==> src/rtl/ms_wb_arbiter2.sv <==
// ms_wb_arbiter2: two-master, one-slave Wishbone arbiter with round-robin
// arbitration. The grant is held for the whole bus cycle of the granted master.
// Optional slave-ack watchdog enabled by defining MS_WB_ARB_TIMEOUT_EN.
module ms_wb_arbiter2 #(
    parameter int AW      = 32,
    parameter int DW      = 32,
    parameter int TIMEOUT = 255
) (
    input  logic            clk_i,
    input  logic            rst_n_i,
    input  logic            m0_cyc_i,
    input  logic            m0_stb_i,
    input  logic            m0_we_i,
    input  logic [DW/8-1:0] m0_sel_i,
    input  logic [AW-1:0]   m0_adr_i,
    input  logic [DW-1:0]   m0_dat_i,
    output logic [DW-1:0]   m0_dat_o,
    output logic            m0_ack_o,
    input  logic            m1_cyc_i,
    input  logic            m1_stb_i,
    input  logic            m1_we_i,
    input  logic [DW/8-1:0] m1_sel_i,
    input  logic [AW-1:0]   m1_adr_i,
    input  logic [DW-1:0]   m1_dat_i,
    output logic [DW-1:0]   m1_dat_o,
    output logic            m1_ack_o,
    output logic            s_cyc_o,
    output logic            s_stb_o,
    output logic            s_we_o,
    output logic [DW/8-1:0] s_sel_o,
    output logic [AW-1:0]   s_adr_o,
    output logic [DW-1:0]   s_dat_o,
    input  logic [DW-1:0]   s_dat_i,
    input  logic            s_ack_i,
    output logic [1:0]      gnt_o,
    output logic            timeout_o
);

    typedef enum logic [1:0] {IDLE, GNT0, GNT1} state_t;

    state_t state;
    state_t state_nxt;
    logic   prefer_m1;
    logic   prefer_m1_nxt;
    logic   req0;
    logic   req1;
    logic   stb_raw;
    logic   to_hit;

    assign req0  = m0_cyc_i & m0_stb_i;
    assign req1  = m1_cyc_i & m1_stb_i;
    assign gnt_o = {state == GNT1, state == GNT0};

    // TIMEOUT only sizes the optional watchdog; an illegal value shows up as this named block
    if (TIMEOUT < 2 || TIMEOUT > 65535) begin : g_timeout_out_of_range
    end

    // State and round-robin pointer registers; reset favours m0
    always_ff @(posedge clk_i or negedge rst_n_i) begin
        if (!rst_n_i) begin
            state     <= IDLE;
            prefer_m1 <= 1'b0;
        end else begin
            state     <= state_nxt;
            prefer_m1 <= prefer_m1_nxt;
        end
    end

    // Next-state: grant held while the owner keeps cyc, hand-over without an idle bubble
    always_comb begin
        state_nxt     = state;
        prefer_m1_nxt = prefer_m1;
        case (state)
            IDLE: begin
                if (req0 && (!req1 || !prefer_m1)) state_nxt = GNT0;
                else if (req1)                     state_nxt = GNT1;
            end
            GNT0: begin
                if (!m0_cyc_i) state_nxt = req1 ? GNT1 : IDLE;
            end
            GNT1: begin
                if (!m1_cyc_i) state_nxt = req0 ? GNT0 : IDLE;
            end
            default: state_nxt = IDLE;
        endcase
        if (state_nxt == GNT0 && state != GNT0) prefer_m1_nxt = 1'b1;
        if (state_nxt == GNT1 && state != GNT1) prefer_m1_nxt = 1'b0;
    end

    // Datapath mux: forward the granted master to the slave and route ack/data back to it only
    always_comb begin
        s_cyc_o  = 1'b0;
        stb_raw  = 1'b0;
        s_we_o   = 1'b0;
        s_sel_o  = '0;
        s_adr_o  = '0;
        s_dat_o  = '0;
        m0_ack_o = 1'b0;
        m0_dat_o = '0;
        m1_ack_o = 1'b0;
        m1_dat_o = '0;
        case (state)
            GNT0: begin
                s_cyc_o  = m0_cyc_i;
                stb_raw  = m0_stb_i;
                s_we_o   = m0_we_i;
                s_sel_o  = m0_sel_i;
                s_adr_o  = m0_adr_i;
                s_dat_o  = m0_dat_i;
                m0_ack_o = s_ack_i | to_hit;
                m0_dat_o = to_hit ? DW'(32'hDEADBEEF) : s_dat_i;
            end
            GNT1: begin
                s_cyc_o  = m1_cyc_i;
                stb_raw  = m1_stb_i;
                s_we_o   = m1_we_i;
                s_sel_o  = m1_sel_i;
                s_adr_o  = m1_adr_i;
                s_dat_o  = m1_dat_i;
                m1_ack_o = s_ack_i | to_hit;
                m1_dat_o = to_hit ? DW'(32'hDEADBEEF) : s_dat_i;
            end
            default: ;
        endcase
        s_stb_o = stb_raw & ~to_hit;
    end

`ifdef MS_WB_ARB_TIMEOUT_EN
    localparam int CW = $clog2(TIMEOUT + 1);

    logic [CW-1:0] to_cnt;

    // A genuine ack on the deadline cycle wins over the forced error ack
    assign to_hit    = stb_raw & ~s_ack_i & (to_cnt == CW'(TIMEOUT));
    assign timeout_o = to_hit;

    // Watchdog counts stalled strobe cycles and restarts on ack, idle strobe or expiry
    always_ff @(posedge clk_i or negedge rst_n_i) begin
        if (!rst_n_i) begin
            to_cnt <= '0;
        end else if (!stb_raw || s_ack_i || to_hit) begin
            to_cnt <= '0;
        end else begin
            to_cnt <= to_cnt + CW'(1);
        end
    end
`else
    assign to_hit    = 1'b0;
    assign timeout_o = 1'b0;
`endif

endmodule

==> config.mk <==
export PLATFORM = ihp-sg13g2
export DESIGN_NAME = ms_wb_arbiter2
export DESIGN_NICKNAME = d
export VERILOG_FILES = /design/src/rtl/ms_wb_arbiter2.sv
export SDC_FILE = /design/constraint.sdc
export NUM_CORES = 1
export LEC_CHECK = 0
export BUFFER_PORTS_ARGS = -buffer_cell sg13g2_buf_2
export CAP_MARGIN = 20
export CORE_ASPECT_RATIO = 2
export CORE_MARGIN = 25
export CORE_UTILIZATION = 28
export DETAILED_ROUTE_END_ITERATION = 16
export PLACE_DENSITY = 0.85
export SLEW_MARGIN = 25
export SYNTH_ARGS = -nofsm -noshare
export SYNTH_HDL_FRONTEND = slang
export SYNTH_SLANG_ARGS = --single-unit
==> constraint.sdc <==
create_clock -name clk_i -period 1.08 [get_ports clk_i]
set_input_delay 0.054 -clock clk_i [delete_from_list [all_inputs] [get_ports clk_i]]
set_output_delay 0.054 -clock clk_i [all_outputs]
set_load 0.01 [all_outputs]
; ---- After elaboration in Yosys (flattened, before gate mapping)
; Cells that the tools add are included.
[word_totals]
register_bits = 3
latchBits = 0
ramBits = 0
romBits = 0
in_bits = 177
out_inout_bits = 140
word_cells = 37
n_memories = 0
[classes]
n_addsub = 0
n_mul = 0
div = 0
magnitude_cmp = 0
n_eq_ne = 6
shift = 0
mux = 19
n_bitwise = 2
n_reduce_logical = 8
[op_table]
columns = cell, count
row1 = $pmux 32 s2, 2
row2 = $mux 32, 2
row3 = $mux 2, 5
row4 = $pmux 4 s2, 1
row5 = $pmux 1 s2, 3
row6 = $pmux 2 s3, 1
row7 = $mux 1, 5
row8 = $eq 2x1->1 const B, 2
row9 = $eq 2x2->1 const B, 2
row10 = $logic_and 1x1->1, 3
row11 = $and 1x1->1, 2
row12 = $logic_not 1->1, 2
row13 = $logic_not 2->1, 1
row14 = $ne 2x1->1 const B, 1
row15 = $ne 2x2->1 const B, 1
row16 = $reduce_bool 2->1, 1
row17 = $logic_or 1x1->1, 1

; ---- Longest topological paths before layout
; Gate-level depths: netlist of the first run.
[logic_depth]
word_depth = 10
mapped_depth = 6
mapped_depth_nobuf = 4

; ---- Worst setup path after synthesis of the first run
; Ideal clock, no wire load.
[synth_path]
path_kind = register to register
startpoint = reg state[1]
endpoint = reg state[0]
setup_time_ns = 0.132
arrival_time_ns = 0.666
required_ns = 0.948
path_slack_ns = 0.282
stages_incl_launch_ff = 7
path_buffers = 2
synth_period_minus_slack_ns = 0.798
cell_sequence = dfrbpq_1 -> nor2b_2 -> buf_8 -> buf_8 -> a21oi_1 -> nand2b_1 -> o21ai_1
[synth_between]
elab_chain_len = 2
word_cells_on_any_way = 4
cone_classes = eq/ne: 2 / mux: 1 / reduce/logical: 1
[synth_rtl]
columns = element, line_no
row1 = "start, declared", 41  ; state_t state;
row2 = "start signal, assigned", 64  ; state <= state_nxt;
row3 = "$eq 2x2->1, or another cell as far along", 73  ; case (state)
row4 = $pmux 2 s3 *, 73
row5 = via state_nxt[0], 42  ; state_t state_nxt;
; Mark *: on every way through the listed nets, which the timed path passes. The rest lies on a longest branch.
; A chain may end at the register's enable or synchronous reset.

; ---- Worst setup path after layout of the first run
[layout_path]
startpoint = reg state[1]
endpoint = out s_adr_o[15]
[layout_between]
elab_chain_len = 2
word_cells_on_any_way = 3
cone_classes = eq/ne: 2 / mux: 1
[layout_rtl]
columns = element, line_no
row1 = $eq 2x2->1 / $eq 2x1->1 (equally long branches), 102  ; case (state)
row2 = $pmux 32 s2 *, 102
row3 = "end, declared", 31  ; output logic [AW-1:0] s_adr_o,
; Every way passes the cells marked *; elsewhere a longest branch is shown, timed or not.

==> results of run 1 <==
==> synthesized netlist by cell type, types with 2 or more instances <==
cell type,instances,share of area
inv_1,73,0.16
buf_8,11,0.10
and2_1,66,0.24
dfrbpq_1,3,0.059
o21ai_1,2,0.0073
nor2b_1,2,0.0073
a21oi_1,4,0.015
nand4_1,2,0.0088
buf_2,13,0.047
nand2_1,2,0.0058
nand3_1,2,0.0073
a22oi_1,71,0.31
nand2b_1,2,0.0073
==> kinds of logic (layout without fill, tap and decap cells) <==
| group | after synthesis | count (layout) | share of synthesized area |
|---|---|---|---|
| and+or+nand+nor | 78 | 78 | 0.286 |
| other | 1 | 1 | 0.00292 |
| buffers and inverters | 98 | 443 | 0.315 |
| AOI/OAI and AO/OA | 78 | 78 | 0.337 |
| DFF | 3 | 3 | 0.0592 |
==> registers in the layout (all words and copies together) (netlist names) <==
| register | flops |
|---|---|
| prefer_m1 | 1 |
| state | 2 |
==> metrics by stage <==
stage	hold slack (ns)	worst slack [ns]	area [um^2]	utilization
2_1_floorplan	0.140	0.282	2490	-
3_3_place_gp	0.247	0.108	5330	0.631
3_5_place_dp	0.252	0.0109	5340	0.632
4_1_cts	0.0926	-0.00433	5430	0.643
5_1_grt	0.0928	-0.0645	5920	0.701
6_report	0.0941	0.0119	5920	0.701
==> where the power goes <==
group	switching [W]	internal, W
sequential	0.0000143	0.000183
clock	0.0000363	0.000103
combinational	0.000825	0.000980
total	0.000875	0.00127
==> repair_timing <==
item	4_1_cts	5_1_grt
setup buffers	1	7
gates resized for setup	13	59
cloned	0	0
pin swaps	0	14
endpoints found under the setup margin	115	111
hold buffers	0	0
==> per-layer routing <==
| metal | global-route usage | share of wire | wire (um) |
|---|---|---|---|
| Metal2 | 0.254 | 0.44 | 8610 |
| Metal4 | 0.00262 | 0.034 | 650 |
| Metal5 | 0 | 0 | 0 |
| Metal3 | 0.207 | 0.52 | 10100 |
==> worst max path at each step <==
stage                  start     endpoint  slack [ns]  depth (start not counted)
global route        state[1]  s_adr_o[15]       -0.06                          6
global placement    state[1]   s_dat_o[3]        0.11                          6
detailed placement  state[0]   s_adr_o[5]        0.01                          8
finish              state[1]  s_adr_o[15]        0.01                          6
floorplan           state[1]     state[0]        0.28                          6
CTS                 state[0]  s_dat_o[20]      -0.004                          7
==> final cells by class <==
type	instances	area (um^2)	area share
clock buffers	3	43.5	0.00735
flip-flops and latches	3	151	0.0254
repair buffers	366	3770	0.636
tie cells	1	7.26	0.00123
clock inverters	1	5.44	0.000919
multi-input cells	156	1550	0.262
inverters	73	397	0.0671
==> reports/results.txt, run 1 <==
Status -> completed
Setup crit end kind -> output pin
Rows -> 34
Tightest Pin Transition -> 0.173 ns
DIE HEIGHT -> 183 um
RSZ-0062 raised after global routing -> true
Crit Path Max Fanout -> 7
R2R Setup Slk -> 0.12 ns
Worst-skew pair later-pin latency -> 0.15 ns
Crit-path most repeated cell -> buf_2
Count of final setup violators -> 0
Antenna viol nets, final -> 0
Final setup skew -> 0.000484 ns
R2r worst-path depth -> 5
Die area -> 21400 um^2
Largest net degree at the start of global routing -> 9
Cell count after synthesis -> 258
Startpoint types -> flop
GRT Overall Usage -> 0.115
Max clock buf depth -> 2
R2r endpoint -> prefer_m1
Period utilisation layout -> 0.989
Worst path cell trace -> nor2b_2 > buf_8 > buf_2 > a22oi_1 > inv_1 > buf_2
Hold WC Path Type -> in -> async
Iteration-0 DRC Markers -> 188
Vias per Instance -> 5.09
Hold Vio Cnt, Final -> 0
Post-Syn Area -> 2490 um^2
Fin. max-slew vios -> 0
CP Class -> reg -> out
Initial core utilization -> 0.294
# Taps -> 0
H-tree level count -> 1
Residual DRC count -> 0
Area grow syn2layout -> 138%
IO Count -> 317
Core box area -> 8450 um^2
Syn avg cell area -> 9.63 um^2
Number of nets in the layout -> 781
GPL Wtd Cong -> 0.684
Worst Path Required -> 1.03 ns
Commonest non-fill, non-tap cell in the layout -> buf_2
CTS root buf -> buf_4
I/O Buffers -> 315
Post-Syn Nets -> 435
First-pass GRT wire length -> 25500 um
Diodes inserted -> 0
Arrival time at the worst endpoint -> 1.01 ns
Max-fanout violation count -> 0
Largest stage delay on the critical path -> 0.21 ns
Max VDD drop -> 4.06 mV
Commonest cells after routing, fill and taps aside -> 326 x buf_2, 74 x inv_1, 71 x a22oi_1
Routed len/inst -> 32.1 um
Library cells used by synthesis -> 18
# clock sinks -> 3
Max_slew headroom -> 0.931
Number of buffers and inverters on the critical path -> 4
CTS Buf Count -> 3
Number of global-route vias before repair -> 2910
Pwr Density -> 362 nW/um^2
Synth Register Bits -> 3
Antenna violations before repair -> 0
Remaining Overflow, GRT -> 0
Fillers -> 433
Die width -> 117 um
Max Freq -> 936 MHz
Pwr Total -> 0.00214 W
CTS tree -> built
Max capacitance violation total -> 0
Total negative slack -> 0 ns
Yosys warns -> 1
Final WL -> 19400 um
Reg-to-reg startpoint -> state[1]
Layout Cells excl Fill -> 603
Placed cell count -> 591
Vias -> 3069
Slowest-stage cell, CP -> dfrbpq_2
Min cycle time layout -> 1.07 ns
LEAKAGE -> 225 nW
Yosys chip area -> 2480 um^2
Detailed Routing Iterations Pass 1 -> 4
DP Wirelength -> 17600 um
Predominant post-synthesis flop cell -> dfrbpq_1
CTS clock-pin slew for the worst setup and hold paths -> 0.03 ns
Crit path max-delay family -> buffers and inverters
Sequential area share after synthesis -> 0.0592
Fraction of final layout cells sized beyond drive strength 1 -> 0.597
Note: power is estimated with default switching activity, not from simulation.
==> inputs of run 2 (changes only) <==
--- a/config.mk
+++ b/config.mk
@@ -5,13 +5,14 @@
 export SDC_FILE = /design/constraint.sdc
 export NUM_CORES = 1
 export LEC_CHECK = 0
+export ABC_AREA = 1
 export BUFFER_PORTS_ARGS = -buffer_cell sg13g2_buf_2
 export CAP_MARGIN = 20
 export CORE_ASPECT_RATIO = 2
 export CORE_MARGIN = 25
-export CORE_UTILIZATION = 28
+export CORE_UTILIZATION = 32
 export DETAILED_ROUTE_END_ITERATION = 16
-export PLACE_DENSITY = 0.85
+export PLACE_DENSITY = 0.87
 export SLEW_MARGIN = 25
 export SYNTH_ARGS = -nofsm -noshare
 export SYNTH_HDL_FRONTEND = slang
==> run 2 against run 1 <==
Against the previous run:
- global-route usage down 0.92 points
- worst hold slack worse by 0.013 ns
- critical path type unchanged
- routed wire length down 4.0%
==> reports/results.txt, run 2 <==
I/O Buffers -> 315
Iteration-0 DRC Markers -> 208
# clock sinks -> 3
Die width -> 119 um
Post-Syn Area -> 3050 um^2
LEAKAGE -> 252 nW
Crit Path Max Fanout -> 7
Hold WC Path Type -> in -> async
R2r endpoint -> state[1]
Predominant post-synthesis flop cell -> dfrbpq_1
Fin. max-slew vios -> 0
Max_slew headroom -> 0.957
Number of global-route vias before repair -> 2989
Largest cells by area after synthesis -> o21ai_1 21%, inv_1 19%, nand2_1 18%
Period utilisation layout -> 0.942
Synth Register Bits -> 3
Yosys warns -> 1
Most numerous cell in the Yosys netlist -> inv_1
Syn avg cell area -> 8.39 um^2
Layout Cells excl Fill -> 702
Library cells used by synthesis -> 20
Max clock buf depth -> 2
Area grow syn2layout -> 96.9%
Post-synthesis xor/xnor area fraction -> 0
GPL Wtd Cong -> 0.644
Worst path cell trace -> inv_4 > nor2_2 > buf_8 > buf_8 > buf_2 > nand2_1 > o21ai_1 > buf_2
Residual DRC count -> 0
Top post-synthesis cells by count -> 107 x inv_1, 77 x nand2_1, 71 x o21ai_1
Leading area contributor after synthesis -> o21ai_1
Commonest non-fill, non-tap cell in the layout -> buf_2
Max capacitance violation total -> 0
Final Util -> 0.648
Max reg flops -> 2
Vias -> 3308
Vias per Instance -> 4.71
Largest family of logic cells by synthesized area -> simple AND/OR/NAND/NOR gates
Largest stage delay on the critical path -> 0.19 ns
Pwr Density -> 430 nW/um^2
Initial core utilization -> 0.329
RSZ-0062 raised after global routing -> true
Fraction of final layout cells sized beyond drive strength 1 -> 0.514
Worst-skew pair later-pin latency -> 0.16 ns
Reg-to-reg startpoint -> state[1]
Startpoint types -> flop
CTS tree -> built
Max VDD drop -> 7.19 mV
Placed cell count -> 692
DP Wirelength -> 17200 um
R2r worst-path depth -> 9
Post-synthesis simple-gate area fraction -> 0.370
Antenna violations before repair -> 0
Post-Syn Nets -> 541
Min cycle time layout -> 1.02 ns
Number of nets in the layout -> 880
Rows -> 36
Arrival time at the worst endpoint -> 0.96 ns
Setup crit end kind -> output pin
DIE HEIGHT -> 188 um
Largest registers -> state: 2 flops, prefer_m1: 1 flops
Die area -> 22400 um^2
Tightest Pin Transition -> 0.109 ns
Diodes inserted -> 0
Biggest register -> state
Max-fanout violation count -> 0
CTS Hold Bufs -> 0
CP Class -> reg -> out
Top-area cell type share of the netlist area -> 0.211
Detailed Routing Iterations Pass 1 -> 5
Status -> completed
CTS clock-pin slew for the worst setup and hold paths -> 0.03 ns
R2R Setup Slk -> 0.12 ns
Max Freq -> 982 MHz
Sequential area share after synthesis -> 0.0481
Commonest cells after routing, fill and taps aside -> 331 x buf_2, 108 x inv_1, 75 x nand2_1
Worst Path Required -> 1.03 ns
Routed len/inst -> 26.5 um
Hold_ws -> 0.0809 ns
IO Count -> 317
Core box area -> 9280 um^2
Final WL -> 18600 um
Final setup skew -> 0.00286 ns
Cell count after synthesis -> 364
Post-synthesis mux area share -> 0
CTS Buf Count -> 3
Count of final setup violators -> 0
First-pass GRT wire length -> 24600 um
Slowest-stage cell, CP -> dfrbpq_2
Hold Vio Cnt, Final -> 0
Remaining Overflow, GRT -> 0
GRT Overall Usage -> 0.105
Antenna viol nets, final -> 0
Post-synthesis compound-gate area fraction -> 0.222
H-tree level count -> 1
Largest net degree at the start of global routing -> 9
CTS root buf -> buf_4
# Taps -> 0
[run 2: how the worst max path moves through the flow]
stage / start / endpoint / cells past startpoint
6_report: state[1] / s_dat_o[6] / 8
5_1_grt: state[1] / s_dat_o[2] / 8
4_1_cts: state[1] / s_dat_o[2] / 7
3_5_place_dp: state[0] / s_adr_o[12] / 6
3_3_place_gp: state[0] / s_dat_o[31] / 5
2_1_floorplan: state[1] / state[1] / 7
[run 2: worst max-delay path, delay by kind of cell, from the launching register on]
kind                   cells  cell delay [ns]
flip-flops                 1             0.19
AND/OR/NAND/NOR            2             0.14
AO/OA/AOI/OAI              1             0.05
buffers and inverters      5             0.42
[run 2: metrics by stage]
stage	setup slack, ns	power, W	cell area, um^2	TNS [ns]
floorplan	0.386	0.00135	3050	0
global placement	0.164	0.00229	5840	0
detailed placement	0.0336	0.00235	5840	0
CTS	0.00653	0.00253	5930	0
global route	-0.0162	0.00278	6010	-0.0621
finish	0.0621	0.00259	6010	0
[run 2: layout make-up]
type / instances / area (um^2)
flip-flops and latches: 3 / 151
clock inverters: 1 / 5.44
clock buffers: 3 / 43.5
tie cells: 1 / 7.26
repair buffers: 358 / 3370
multi-input cells: 226 / 1820
inverters: 110 / 622
fillers: 547 / 3260
[run 2: where the power goes]
group	internal, W	switching (W)
sequential	0.000201	0.0000147
clock	0.000104	0.0000399
combinational	0.00103	0.00119
total	0.00134	0.00125
[run 2: timing repair]
item,4_1_cts,5_1_grt
setup buffers,4,2
gates cloned,0,0
hold endpoints to repair,0,0
endpoints found under the setup margin,22,92
pin swaps,2,3
gates resized for setup,3,17
[run 2: kinds of logic (layout without fill, tap and decap cells)]
family / count (synthesis) / in the layout
compound gates: 74 / 74
buf+inv: 134 / 472
flops: 3 / 3
other cells: 1 / 1
simple gates: 152 / 152
[run 2: metal layers]
| layer | track usage | wire [um] | share of wire |
|---|---|---|---|
| Metal3 | 0.176 | 8840 | 0.48 |
| Metal5 | 0 | 0 | 0 |
| Metal2 | 0.253 | 9130 | 0.49 |
| Metal4 | 0 | 611 | 0.033 |
==> inputs of run 3 (changes only) <==
--- a/config.mk
+++ b/config.mk
@@ -12,7 +12,7 @@
 export CORE_MARGIN = 25
 export CORE_UTILIZATION = 32
 export DETAILED_ROUTE_END_ITERATION = 16
-export PLACE_DENSITY = 0.87
+export PLACE_DENSITY = 0.88
 export SLEW_MARGIN = 25
 export SYNTH_ARGS = -nofsm -noshare
 export SYNTH_HDL_FRONTEND = slang
==> run 3 against run 2 <==
Against the previous run:
- die area did not move
- cell count fell by 0.71%
- clock skew fell by 0.0028 ns
- critical path depth fell by 1
- sequential share of layout area barely moved
- flip-flop and latch count did not move
- design area fell by 2.6%
- worst hold slack improved by 0.00086 ns
- utilization fell by 1.7 points
- largest cell class unchanged
- highest routed layer is now Metal5
==> reports/results.txt, run 3 (same netlist as run 2, synthesis figures left out) <==
Status -> completed
Sequential cell fraction of total power -> 0.087
Largest net degree at the start of global routing -> 9
Min cycle time layout -> 1.03 ns
Setup crit end kind -> output pin
Die area -> 22400 um^2
Hold_ws -> 0.0818 ns
Total negative slack -> 0 ns
Core box area -> 9280 um^2
Pre-CTS setup slack -> 0.141 ns
Iteration-0 DRC Markers -> 154
CTS root buf -> buf_4
Number of nets in the layout -> 875
Diodes inserted -> 0
Biggest register -> state
Count of final setup violators -> 0
I/O Buffers -> 315
DP Wirelength -> 17400 um
Net Sw Frac -> 0.494
CP Class -> reg -> out
Multi-input logic area -> 1810 um^2
Rows -> 36
Max VDD drop -> 4.97 mV
Hold WC Path Type -> in -> async
Routed wl Metal4 -> 463 um
Remaining Overflow, GRT -> 0
# clock sinks -> 3
R2r worst-path depth -> 8
Commonest non-fill, non-tap cell in the layout -> buf_2
Antenna viol nets, final -> 0
DIE HEIGHT -> 188 um
GRT Overall Usage -> 0.108
Worst-skew pair later-pin latency -> 0.15 ns
R2R Setup Slk -> 0.25 ns
Fraction of final layout cells sized beyond drive strength 1 -> 0.508
Wire length on Metal3 -> 8410 um
Fin. max-slew vios -> 0
CTS tree -> built
R2r endpoint -> prefer_m1
Max Freq -> 971 MHz
Clock Power Share -> 0.058
Tightest Pin Transition -> 0.142 ns
Largest registers -> state: 2 flops, prefer_m1: 1 flops
Antenna violations before repair -> 0
Worst setup startpoint -> state[1]
Hold Vio Cnt, Final -> 0
Routed len/inst -> 26.8 um
Startpoint types -> flop
Storage element area -> 147 um^2
Die width -> 119 um
Metal2 wire length -> 9760 um
H-tree level count -> 1
CTS Buf Count -> 3
Area grow syn2layout -> 91.8%
Final Util -> 0.631
Commonest cells after routing, fill and taps aside -> 334 x buf_2, 108 x inv_1, 77 x nand2_1
Final WL -> 18700 um
LEAKAGE -> 260 nW
Initial core utilization -> 0.329
Post-CTS repair timing setup buffer count -> 0
Vias -> 3241
Residual DRC count -> 0
Max_slew headroom -> 0.943
Max reg flops -> 2
Pwr Density -> 418 nW/um^2
Fillers -> 547
First-pass GRT wire length -> 25000 um
Arrival time at the worst endpoint -> 0.98 ns
Crit Path Max Fanout -> 8
Final setup skew -> 0.0000350 ns
Number of global-route vias before repair -> 2908
CTS clock-pin slew for the worst setup and hold paths -> 0.03 ns
Vias per Instance -> 4.65
RSZ-0062 raised after global routing -> true
Combinational power share -> 0.855
# Taps -> 0
Max capacitance violation total -> 0
Period utilisation layout -> 0.953
P_int -> 0.00124 W
Max-fanout violation count -> 0
Max clock buf depth -> 2
IO Count -> 317
Final setup margin -> 0.0505 ns
Detailed Routing Iterations Pass 1 -> 4
GPL Wtd Cong -> 0.658
Reg-to-reg startpoint -> state[1]
Worst Path Required -> 1.03 ns
Pwr Total -> 0.00245 W
Sw Pwr -> 0.00121 W
[run 3: cell types whose count changed in the layout (fill, tap and decap cells not counted), moves of 3 or more]
cell	change
buf_1	-3
buf_2	+3
buf_4	+3
buf_8	-8
[run 3: routing by layer]
| layer | global-route usage | share of wire | vias to the layer above |
|---|---|---|---|
| Metal1 | - | - | 1706 |
| Metal2 | 0.270 | 0.52 | 1438 |
| Metal3 | 0.169 | 0.45 | 95 |
| Metal4 | 0.00268 | 0.025 | 2 |
| Metal5 | 0 | 0.0014 | - |
[run 3: power by group through the flow]
stage / registers, W / logic [W] / clock network, W
floorplan: 0.000212 / 0.00114 / 0
global placement: 0.000213 / 0.00199 / 0
detailed placement: 0.000214 / 0.00203 / 0
CTS: 0.000213 / 0.00205 / 0.000145
global route: 0.000216 / 0.00228 / 0.000154
finish: 0.000212 / 0.00210 / 0.000142
[run 3: final cells by class]
class | instances | area share
clock buffer | 3 | 0.00743
tie | 1 | 0.00124
timing repair buffer | 353 | 0.551
multi-input combinational | 226 | 0.308
inverter | 110 | 0.106
sequential | 3 | 0.0251
clock inverter | 1 | 0.000929
[run 3: repair_timing]
action	4_1_cts	5_1_grt
hold endpoints to repair	0	0
setup endpoints to repair	11	84
hold buffers	0	0
pin swaps	0	2
gates resized for setup	4	23
[run 3: worst max path at each step]
stage,to,slack [ns]
after global routing,m0_dat_o[29],-0.02
after CTS,s_adr_o[16],0.01
after global placement,s_dat_o[13],0.19
after floorplan,state[1],0.39
final,m1_dat_o[18],0.05
after detailed placement,s_dat_o[18],0.14
[run 3: metrics by stage]
step	area, um^2	cells
after detailed placement	5740	693
after global routing	5860	697
after CTS	5790	697
after global placement	5740	693
after floorplan	3050	364
final	5860	697
[run 3: critical path: stages, from the launching register on]
cell	delay [ns]
dfrbpq_1	0.20
inv_4	0.04
nor2_2	0.07
buf_4	0.15
inv_8	0.04
buf_1	0.13
nor2_1	0.09
buf_2	0.11
